### src/rtl/eth_regs_pkg.sv
`default_nettype none
// ============================================================================
// Module      : eth_regs_pkg
// Description : Shared constants for the Ethernet AXI4-Lite register file:
//               register byte offsets, ID value, CTRL bit indices, AXI
//               response codes and the MDIO_CMD writable-bit mask.
// Revision    : 1.0 - initial release
// ============================================================================
package eth_regs_pkg;

    // Register byte offsets; the decoder only looks at bits [4:2].
    localparam logic [4:0] c_OFF_CTRL      = 5'h00;
    localparam logic [4:0] c_OFF_MDIO_CMD  = 5'h04;
    localparam logic [4:0] c_OFF_MDIO_STAT = 5'h08;
    localparam logic [4:0] c_OFF_RX_FRAMES = 5'h0C;
    localparam logic [4:0] c_OFF_CRC_ERRS  = 5'h10;
    localparam logic [4:0] c_OFF_SCRATCH   = 5'h14;
    localparam logic [4:0] c_OFF_ID        = 5'h18;
    localparam logic [4:0] c_OFF_UNMAPPED  = 5'h1C;

    localparam logic [31:0] c_ID_VALUE = 32'h4554_4831;

    localparam int unsigned c_CTRL_TX_TEST_BIT = 0;
    localparam int unsigned c_CTRL_RX_EN_BIT   = 1;

    localparam logic [1:0] c_RESP_OKAY   = 2'b00;
    localparam logic [1:0] c_RESP_SLVERR = 2'b10;

    // MDIO_CMD keeps [31:16] write data and [10:0] op/phy/reg; [15:11] read 0.
    localparam logic [31:0] c_MDIO_CMD_MASK = 32'hFFFF_07FF;

endpackage : eth_regs_pkg
`default_nettype wire

### src/rtl/eth_sat_counter.sv
`default_nettype none
// ============================================================================
// Module      : eth_sat_counter
// Description : 32-bit saturating event counter with synchronous clear.
//               A clear in the same cycle as an increment leaves the count at
//               1 so that the coincident event is not lost.
// Ports       : clk, rst_n (async active-low), i_inc (event strobe),
//               i_clr (clear strobe), o_count (current count)
// Revision    : 1.0 - initial release
// ============================================================================
module eth_sat_counter (
    input  logic        clk,
    input  logic        rst_n,
    input  logic        i_inc,
    input  logic        i_clr,
    output logic [31:0] o_count
);

    logic [31:0] r_cnt_q;
    logic [31:0] w_cnt_d;

    always_comb begin
        w_cnt_d = r_cnt_q;
        if (i_clr) begin
            w_cnt_d = {31'd0, i_inc};
        end else if (i_inc && (r_cnt_q != 32'hFFFF_FFFF)) begin
            w_cnt_d = r_cnt_q + 32'd1;
        end
    end

    always_ff @(posedge clk or negedge rst_n) begin
        if (!rst_n) begin
            r_cnt_q <= 32'd0;
        end else begin
            r_cnt_q <= w_cnt_d;
        end
    end

    assign o_count = r_cnt_q;

endmodule : eth_sat_counter
`default_nettype wire

### src/rtl/eth_axi_regs.sv
`default_nettype none
// ============================================================================
// Module      : eth_axi_regs
// Description : AXI4-Lite slave register file controlling the Ethernet block:
//               CTRL, MDIO command/status, saturating RX frame and CRC error
//               counters, scratch and ID registers.
// Ports       : AXI_Clk / AXI_Rstn      - clock, async active-low reset
//               AXI_aw*/w*/b*           - write address/data/response
//               AXI_ar*/r*              - read address/data
//               Tx_Test_En, Rx_En       - CTRL bits
//               Mdio_*                  - MDIO master command/status
//               Rx_Frame_Pulse,
//               Crc_Err_Pulse           - synchronised event strobes
// Revision    : 1.0 - initial release
// ============================================================================
module eth_axi_regs
    import eth_regs_pkg::*;
#(
    parameter int unsigned ADDR_W   = 32,
    parameter logic [31:0] ID_VALUE = c_ID_VALUE
) (
    input  logic              AXI_Clk,
    input  logic              AXI_Rstn,
    input  logic              AXI_awvalid,
    output logic              AXI_awready,
    input  logic [ADDR_W-1:0] AXI_awaddr,
    input  logic              AXI_wvalid,
    output logic              AXI_wready,
    input  logic [31:0]       AXI_wdata,
    output logic              AXI_bvalid,
    output logic [1:0]        AXI_bresp,
    input  logic              AXI_bready,
    input  logic              AXI_arvalid,
    output logic              AXI_arready,
    input  logic [ADDR_W-1:0] AXI_araddr,
    output logic              AXI_rvalid,
    output logic [31:0]       AXI_rdata,
    output logic [1:0]        AXI_rresp,
    input  logic              AXI_rready,
    output logic              Tx_Test_En,
    output logic              Rx_En,
    output logic              Mdio_Start,
    output logic              Mdio_Op,
    output logic [4:0]        Mdio_Phy_Addr,
    output logic [4:0]        Mdio_Reg_Addr,
    output logic [15:0]       Mdio_Wr_Data,
    input  logic              Mdio_Busy,
    input  logic [15:0]       Mdio_Rd_Data,
    input  logic              Rx_Frame_Pulse,
    input  logic              Crc_Err_Pulse
);

    // ------------------------------------------------------------------
    // State
    // ------------------------------------------------------------------
    logic        r_awready_q, w_awready_d;
    logic        r_wready_q,  w_wready_d;
    logic        r_arready_q, w_arready_d;
    logic        r_aw_held_q, w_aw_held_d;
    logic        r_w_held_q,  w_w_held_d;
    logic [2:0]  r_awidx_q,   w_awidx_d;
    logic [31:0] r_wdata_q,   w_wdata_d;
    logic        r_bvalid_q,  w_bvalid_d;
    logic [1:0]  r_bresp_q,   w_bresp_d;
    logic        r_rvalid_q,  w_rvalid_d;
    logic [31:0] r_rdata_q,   w_rdata_d;
    logic [1:0]  r_rresp_q,   w_rresp_d;
    logic [1:0]  r_ctrl_q,    w_ctrl_d;
    logic [31:0] r_mdio_cmd_q, w_mdio_cmd_d;
    logic [31:0] r_scratch_q, w_scratch_d;
    logic        r_mdio_go_q, w_mdio_go_d;
    logic        r_mdio_start_q;

    // ------------------------------------------------------------------
    // Combinational helpers
    // ------------------------------------------------------------------
    logic        w_aw_fire;
    logic        w_w_fire;
    logic        w_ar_fire;
    logic        w_do_write;
    logic [2:0]  w_wr_idx;
    logic [31:0] w_wr_data;
    logic [1:0]  w_wr_resp;
    logic [2:0]  w_rd_idx;
    logic [31:0] w_rd_data;
    logic [1:0]  w_rd_resp;
    logic        w_rx_clr;
    logic        w_crc_clr;
    logic [31:0] w_rx_count;
    logic [31:0] w_crc_count;
    logic        w_unused_addr_bits;

    // Only addr[4:2] is decoded; the rest is deliberately ignored.
    assign w_unused_addr_bits = &{1'b0, AXI_awaddr, AXI_araddr};

    always_comb begin
        w_aw_fire  = AXI_awvalid & r_awready_q;
        w_w_fire   = AXI_wvalid  & r_wready_q;
        w_ar_fire  = AXI_arvalid & r_arready_q;

        // A beat arriving now is used directly; a beat that arrived earlier
        // comes from its holding register.
        w_wr_idx   = r_aw_held_q ? r_awidx_q : AXI_awaddr[4:2];
        w_wr_data  = r_w_held_q  ? r_wdata_q : AXI_wdata;
        w_do_write = (r_aw_held_q | w_aw_fire) & (r_w_held_q | w_w_fire);

        w_ctrl_d     = r_ctrl_q;
        w_mdio_cmd_d = r_mdio_cmd_q;
        w_scratch_d  = r_scratch_q;
        w_mdio_go_d  = 1'b0;
        w_rx_clr     = 1'b0;
        w_crc_clr    = 1'b0;
        w_wr_resp    = c_RESP_OKAY;

        if (w_do_write) begin
            case (w_wr_idx)
                c_OFF_CTRL[4:2]: begin
                    w_ctrl_d = w_wr_data[1:0];
                end
                c_OFF_MDIO_CMD[4:2]: begin
                    // A command while the MDIO master is busy is refused.
                    if (Mdio_Busy) begin
                        w_wr_resp = c_RESP_SLVERR;
                    end else begin
                        w_mdio_cmd_d = w_wr_data & c_MDIO_CMD_MASK;
                        w_mdio_go_d  = 1'b1;
                    end
                end
                c_OFF_RX_FRAMES[4:2]: w_rx_clr  = 1'b1;
                c_OFF_CRC_ERRS[4:2]:  w_crc_clr = 1'b1;
                c_OFF_SCRATCH[4:2]:   w_scratch_d = w_wr_data;
                c_OFF_UNMAPPED[4:2]:  w_wr_resp = c_RESP_SLVERR;
                default: ;
            endcase
        end

        w_aw_held_d = ~w_do_write & (r_aw_held_q | w_aw_fire);
        w_w_held_d  = ~w_do_write & (r_w_held_q  | w_w_fire);
        w_awidx_d   = w_aw_fire ? AXI_awaddr[4:2] : r_awidx_q;
        w_wdata_d   = w_w_fire  ? AXI_wdata       : r_wdata_q;

        w_bvalid_d = r_bvalid_q;
        w_bresp_d  = r_bresp_q;
        if (w_do_write) begin
            w_bvalid_d = 1'b1;
            w_bresp_d  = w_wr_resp;
        end else if (r_bvalid_q && AXI_bready) begin
            w_bvalid_d = 1'b0;
        end

        // Ready flags are registered so they stay low through reset and rise
        // on the first edge after it.
        w_awready_d = ~w_aw_held_d & ~w_bvalid_d;
        w_wready_d  = ~w_w_held_d  & ~w_bvalid_d;

        // Read mux. Counters are read before any same-cycle clear lands.
        w_rd_idx  = AXI_araddr[4:2];
        w_rd_resp = c_RESP_OKAY;
        case (w_rd_idx)
            c_OFF_CTRL[4:2]:      w_rd_data = {30'd0, r_ctrl_q};
            c_OFF_MDIO_CMD[4:2]:  w_rd_data = r_mdio_cmd_q;
            c_OFF_MDIO_STAT[4:2]: w_rd_data = {Mdio_Rd_Data, 15'd0, Mdio_Busy};
            c_OFF_RX_FRAMES[4:2]: w_rd_data = w_rx_count;
            c_OFF_CRC_ERRS[4:2]:  w_rd_data = w_crc_count;
            c_OFF_SCRATCH[4:2]:   w_rd_data = r_scratch_q;
            c_OFF_ID[4:2]:        w_rd_data = ID_VALUE;
            default: begin
                w_rd_data = 32'd0;
                w_rd_resp = c_RESP_SLVERR;
            end
        endcase

        w_rvalid_d = r_rvalid_q;
        w_rdata_d  = r_rdata_q;
        w_rresp_d  = r_rresp_q;
        if (w_ar_fire) begin
            w_rvalid_d = 1'b1;
            w_rdata_d  = w_rd_data;
            w_rresp_d  = w_rd_resp;
        end else if (r_rvalid_q && AXI_rready) begin
            w_rvalid_d = 1'b0;
        end
        w_arready_d = ~w_rvalid_d;
    end

    always_ff @(posedge AXI_Clk or negedge AXI_Rstn) begin
        if (!AXI_Rstn) begin
            r_awready_q    <= 1'b0;
            r_wready_q     <= 1'b0;
            r_arready_q    <= 1'b0;
            r_aw_held_q    <= 1'b0;
            r_w_held_q     <= 1'b0;
            r_awidx_q      <= 3'd0;
            r_wdata_q      <= 32'd0;
            r_bvalid_q     <= 1'b0;
            r_bresp_q      <= c_RESP_OKAY;
            r_rvalid_q     <= 1'b0;
            r_rdata_q      <= 32'd0;
            r_rresp_q      <= c_RESP_OKAY;
            r_ctrl_q       <= 2'd0;
            r_mdio_cmd_q   <= 32'd0;
            r_scratch_q    <= 32'd0;
            r_mdio_go_q    <= 1'b0;
            r_mdio_start_q <= 1'b0;
        end else begin
            r_awready_q    <= w_awready_d;
            r_wready_q     <= w_wready_d;
            r_arready_q    <= w_arready_d;
            r_aw_held_q    <= w_aw_held_d;
            r_w_held_q     <= w_w_held_d;
            r_awidx_q      <= w_awidx_d;
            r_wdata_q      <= w_wdata_d;
            r_bvalid_q     <= w_bvalid_d;
            r_bresp_q      <= w_bresp_d;
            r_rvalid_q     <= w_rvalid_d;
            r_rdata_q      <= w_rdata_d;
            r_rresp_q      <= w_rresp_d;
            r_ctrl_q       <= w_ctrl_d;
            r_mdio_cmd_q   <= w_mdio_cmd_d;
            r_scratch_q    <= w_scratch_d;
            r_mdio_go_q    <= w_mdio_go_d;
            // Start strobe trails the commit by one cycle, from a flop.
            r_mdio_start_q <= r_mdio_go_q;
        end
    end

    eth_sat_counter u_rx_frames (
        .clk     (AXI_Clk),
        .rst_n   (AXI_Rstn),
        .i_inc   (Rx_Frame_Pulse),
        .i_clr   (w_rx_clr),
        .o_count (w_rx_count)
    );

    eth_sat_counter u_crc_errs (
        .clk     (AXI_Clk),
        .rst_n   (AXI_Rstn),
        .i_inc   (Crc_Err_Pulse),
        .i_clr   (w_crc_clr),
        .o_count (w_crc_count)
    );

    assign AXI_awready   = r_awready_q;
    assign AXI_wready    = r_wready_q;
    assign AXI_arready   = r_arready_q;
    assign AXI_bvalid    = r_bvalid_q;
    assign AXI_bresp     = r_bresp_q;
    assign AXI_rvalid    = r_rvalid_q;
    assign AXI_rdata     = r_rdata_q;
    assign AXI_rresp     = r_rresp_q;
    assign Tx_Test_En    = r_ctrl_q[c_CTRL_TX_TEST_BIT];
    assign Rx_En         = r_ctrl_q[c_CTRL_RX_EN_BIT];
    assign Mdio_Start    = r_mdio_start_q;
    assign Mdio_Op       = r_mdio_cmd_q[10];
    assign Mdio_Phy_Addr = r_mdio_cmd_q[9:5];
    assign Mdio_Reg_Addr = r_mdio_cmd_q[4:0];
    assign Mdio_Wr_Data  = r_mdio_cmd_q[31:16];

endmodule : eth_axi_regs
`default_nettype wire

### config.mk
export PLATFORM = ihp-sg13g2
export DESIGN_NAME = eth_axi_regs
export DESIGN_NICKNAME = d
export VERILOG_FILES = /design/src/rtl/eth_regs_pkg.sv /design/src/rtl/eth_sat_counter.sv /design/src/rtl/eth_axi_regs.sv
export SDC_FILE = /design/constraint.sdc
export NUM_CORES = 1
export LEC_CHECK = 0
export ABC_AREA = 1
export BUFFER_PORTS_ARGS = -buffer_cell sg13g2_buf_2
export CAP_MARGIN = 20
export CORE_UTILIZATION = 45
export CTS_CLUSTER_SIZE = 7
export DETAILED_ROUTE_END_ITERATION = 6
export GPL_TIMING_DRIVEN = 1
export PLACE_DENSITY = 0.72
export SLEW_MARGIN = 10
export SYNTH_ARGS = -nofsm -noshare
export SYNTH_HDL_FRONTEND = slang
export SYNTH_SLANG_ARGS = --single-unit
### constraint.sdc
create_clock -name AXI_Clk -period 4.7 [get_ports AXI_Clk]
set_input_delay 0.235 -clock AXI_Clk [delete_from_list [all_inputs] [get_ports AXI_Clk]]
set_output_delay 0.235 -clock AXI_Clk [all_outputs]
set_load 0.03 [all_outputs]
==> flow_summary.yaml <==
outcome:
  run_status: "complete, no violations"
power:
  p_int_mw: 4.79
  power_leakage_nw: 1260
  p_clk_frac: 0.261
  finalPower_mw: 6.34
  swShare: 0.245
  power_density_nw_per_um2: 300
  peakVddDrop_mv: 4.03
  power.switching_mw: 1.55
  pwr-share-seq: 0.548
  comb_power_share: 0.191
layout:
  final_cell_area_um2: 21200
  antennaDiodeCount: 0
  fin_util: 0.538
  layout-drive-gt1-share: 0.154
  final_cells: 1324
  area_growth_pct: 16.8
  final_common_cell: "dfrbpq_1"
  final_cell_mix: "dfrbpq_1 (203), nand2_1 (151), inv_1 (140), buf_2 (132), o21ai_1 (113)"
  nets: 1445
detailed_routing:
  antenna_left: 0
  routed_wl_um: 39000
  vias_per_cell: 6.27
  drc_errors: 0
  routedWlPerCell_um: 29.5
  firstDrtPassIters: 5
  drt-initial-drc-count: 450
  num_vias: 8296
clock_tree:
  cts_made_buffers: 38
  path_clk_slew_ns: 0.02
  cts_repair_resize_count: 0
  cts_hold_buf: 0
  cts_setup_buffers: 0
  clockBufferDepth: 3
  cts_root_buf: "buf_8"
  tritoncts: "built"
  cts.sinks: 203
  insertion_delay_ns: 0.29
  h-tree-depth: 3
placed_design:
  dpl.cell_count: 1283
  place_hpwl_um: 31100
  dp_slack_ns: 1.47
  port_buffers: 132
  placed_area_um2: 19500
  finalWeightedCongestion: 0.548
global_routing:
  grt_max_degree: 9
  grt_pass1_vias: 8484
  antenna_found_initial: 0
  grt_pass1_wl_um: 58700
  grtUsageTotal: 0.0920
  overflow: 0
yosys:
  synth_top_area_cell: "dfrbpq_1"
  postSynthAreaPerCell_um2: 16.4
  synth-seq-cells: 203
  ys.flop_type: "dfrbpq_1"
  ys_types: 30
  ys_seq_area_frac: 0.549
  yosys_warnings: 1
  synth_cells: 1105
  ys_top_cells_by_area: "dfrbpq_1 (55%), nand2_1 (6.0%), o21ai_1 (5.7%)"
  synth_top_area_share: 0.549
  synth_area_um2: 18100
timing:
  tightestPinTransition_ns: 0.489
  drv_fanout: 0
  rsz0062_at_grt: "no"
  finalCritPeriodShare: 0.708
  slew_headroom: 0.805
  hold_violations: 0
  final-setup-viol-count: 0
  fin_tns_setup_ns: 0
  hold_slack_ns: 0.130
  fin_crit_ns: 3.33
  timing.final.max_slew_violations: 0
  max_freq_mhz: 301
  timing.final.ws_setup_ns: 1.37
  skew_ns: 0.00576
setup_path:
  cp.arrival_ns: 3.48
  worst_ep_required_time_ns: 4.86
  critical_path_class: "flop to flop"
  path_cells: "nand2_2 > nor2b_2 > nand4_1 > nor3_2 > nand4_1 > nor3_2 > nand4_1 > nor3_2 > nand3_1 > nor3_2 > nand3_1 > nand2_2 > nand2_2 > buf_1 > inv_16 > buf_1 > buf_1 > nand2_1 > o21ai_1"
  cpMostUsedCell: "nor3_2"
  path_max_fanout: 8
  cp_slowest_stage_delay_ns: 0.45
  start_kind: "flop"
  endpoint_kind: "flop"
  cpLargestDelayFamily: "simple AND/OR/NAND/NOR gates"
  cp_slowest_cell: "nand3_1"
  crit_buf_inv: 4
hold_path:
  hold_class: "primary input to flop"
floorplanning:
  rows: 52
  dieArea_um2: 55600
  core_area_um2: 39300
  tap_cells: 0
  fp.dieW_um: 236
  num_io_pins: 193
  die_y_um: 236
  start_util: 0.461
job:
  max_cap_violations: 0
-- cell type report --
class / count / area [µm²]
Clock buffer: 41 / 1660
Fill cell: 2181 / 18200
Inverter: 141 / 797
Multi-Input combinational cell: 700 / 6790
Sequential cell: 203 / 9940
Tie cell: 2 / 14.5
Timing Repair Buffer: 237 / 1960
-- state kept, by name, indices dropped and copies added (netlist names), 2 cells and up --
signal / flops
AXI_rdata: 32
r_awidx_q: 3
r_ctrl_q: 2
r_mdio_cmd_q: 27
r_scratch_q: 32
r_wdata_q: 32
u_crc_errs.o_count: 32
u_rx_frames.o_count: 32
-- final timing paths --
path | start | end | slack (ns) | cells after the start
worst max register to register | u_rx_frames.o_count[0]$_DFFE_PN0P_ | u_rx_frames.o_count[12]$_DFFE_PN0P_ | 1.37 | 19
max in group asynchronous | AXI_Rstn | u_rx_frames.o_count[15]$_DFFE_PN0P_ | 3.29 | 6
worst max-delay path | u_rx_frames.o_count[0]$_DFFE_PN0P_ | u_rx_frames.o_count[12]$_DFFE_PN0P_ | 1.37 | 19
worst min register to register | r_mdio_go_q$_DFF_PN0_ | Mdio_Start$_DFF_PN0_ | 0.19 | 0
worst min-delay path | AXI_rready | AXI_arready$_DFF_PN0_ | 0.13 | 3
min in group asynchronous | AXI_Rstn | AXI_bvalid$_DFF_PN0_ | 0.18 | 1
-- worst register-to-register path: stages (launching register included) --
cell and delay, ns:
dfrbpq_1 0.26, nand2_2 0.11, nor2b_2 0.09, nand4_1 0.14
nor3_2 0.14, nand4_1 0.21, nor3_2 0.12, nand4_1 0.20
nor3_2 0.13, nand3_1 0.20, nor3_2 0.16, nand3_1 0.45
nand2_2 0.18, nand2_2 0.09, buf_1 0.24, inv_16 0.06
buf_1 0.14, buf_1 0.17, nand2_1 0.07, o21ai_1 0.04
-- power by group through the flow --
stage / registers, mW / clock network (mW) / logic (mW)
2_1_floorplan: 3.57 / 0 / 0.627
3_3_place_gp: 3.48 / 0 / 1.18
3_5_place_dp: 3.49 / 0 / 1.21
4_1_cts: 3.47 / 1.66 / 1.22
5_1_grt: 3.53 / 1.73 / 1.33
6_report: 3.47 / 1.66 / 1.21
-- metal layers --
metal   share of wire  routed length, µm  track usage  vias up
Metal5              0                  0            0        -
Metal1              -                  -            -     4282
Metal3           0.45              17700        0.153      208
Metal2           0.51              20000        0.222     3806
Metal4          0.033               1280            0        0
-- Yosys cell counts, types with 14 or more instances --
cell type / n
a22oi_1: 47
nand2_1: 151
nor3_1: 19
nand2b_1: 14
inv_1: 140
dfrbpq_1: 203
o21ai_1: 113
nor3_2: 14
a21o_1: 16
buf_1: 48
nand3_1: 18
nor2_1: 110
nor2b_1: 24
a221oi_1: 22
mux2_1: 51
a21oi_1: 62
-- kinds of logic (layout without fill, tap and decap cells) --
| group | count (synthesis) | count (layout) | share of synthesized area |
|---|---|---|---|
| DFF | 203 | 203 | 0.549 |
| other | 1 | 2 | 0.000400 |
| AOI/OAI and AO/OA | 260 | 260 | 0.145 |
| xor gates and xnor gates | 3 | 3 | 0.00240 |
| buffers and inverters | 201 | 419 | 0.0767 |
| and+or+nand+nor | 386 | 386 | 0.176 |
| muxes | 51 | 51 | 0.0510 |
Power figures use the tool's default switching activity.
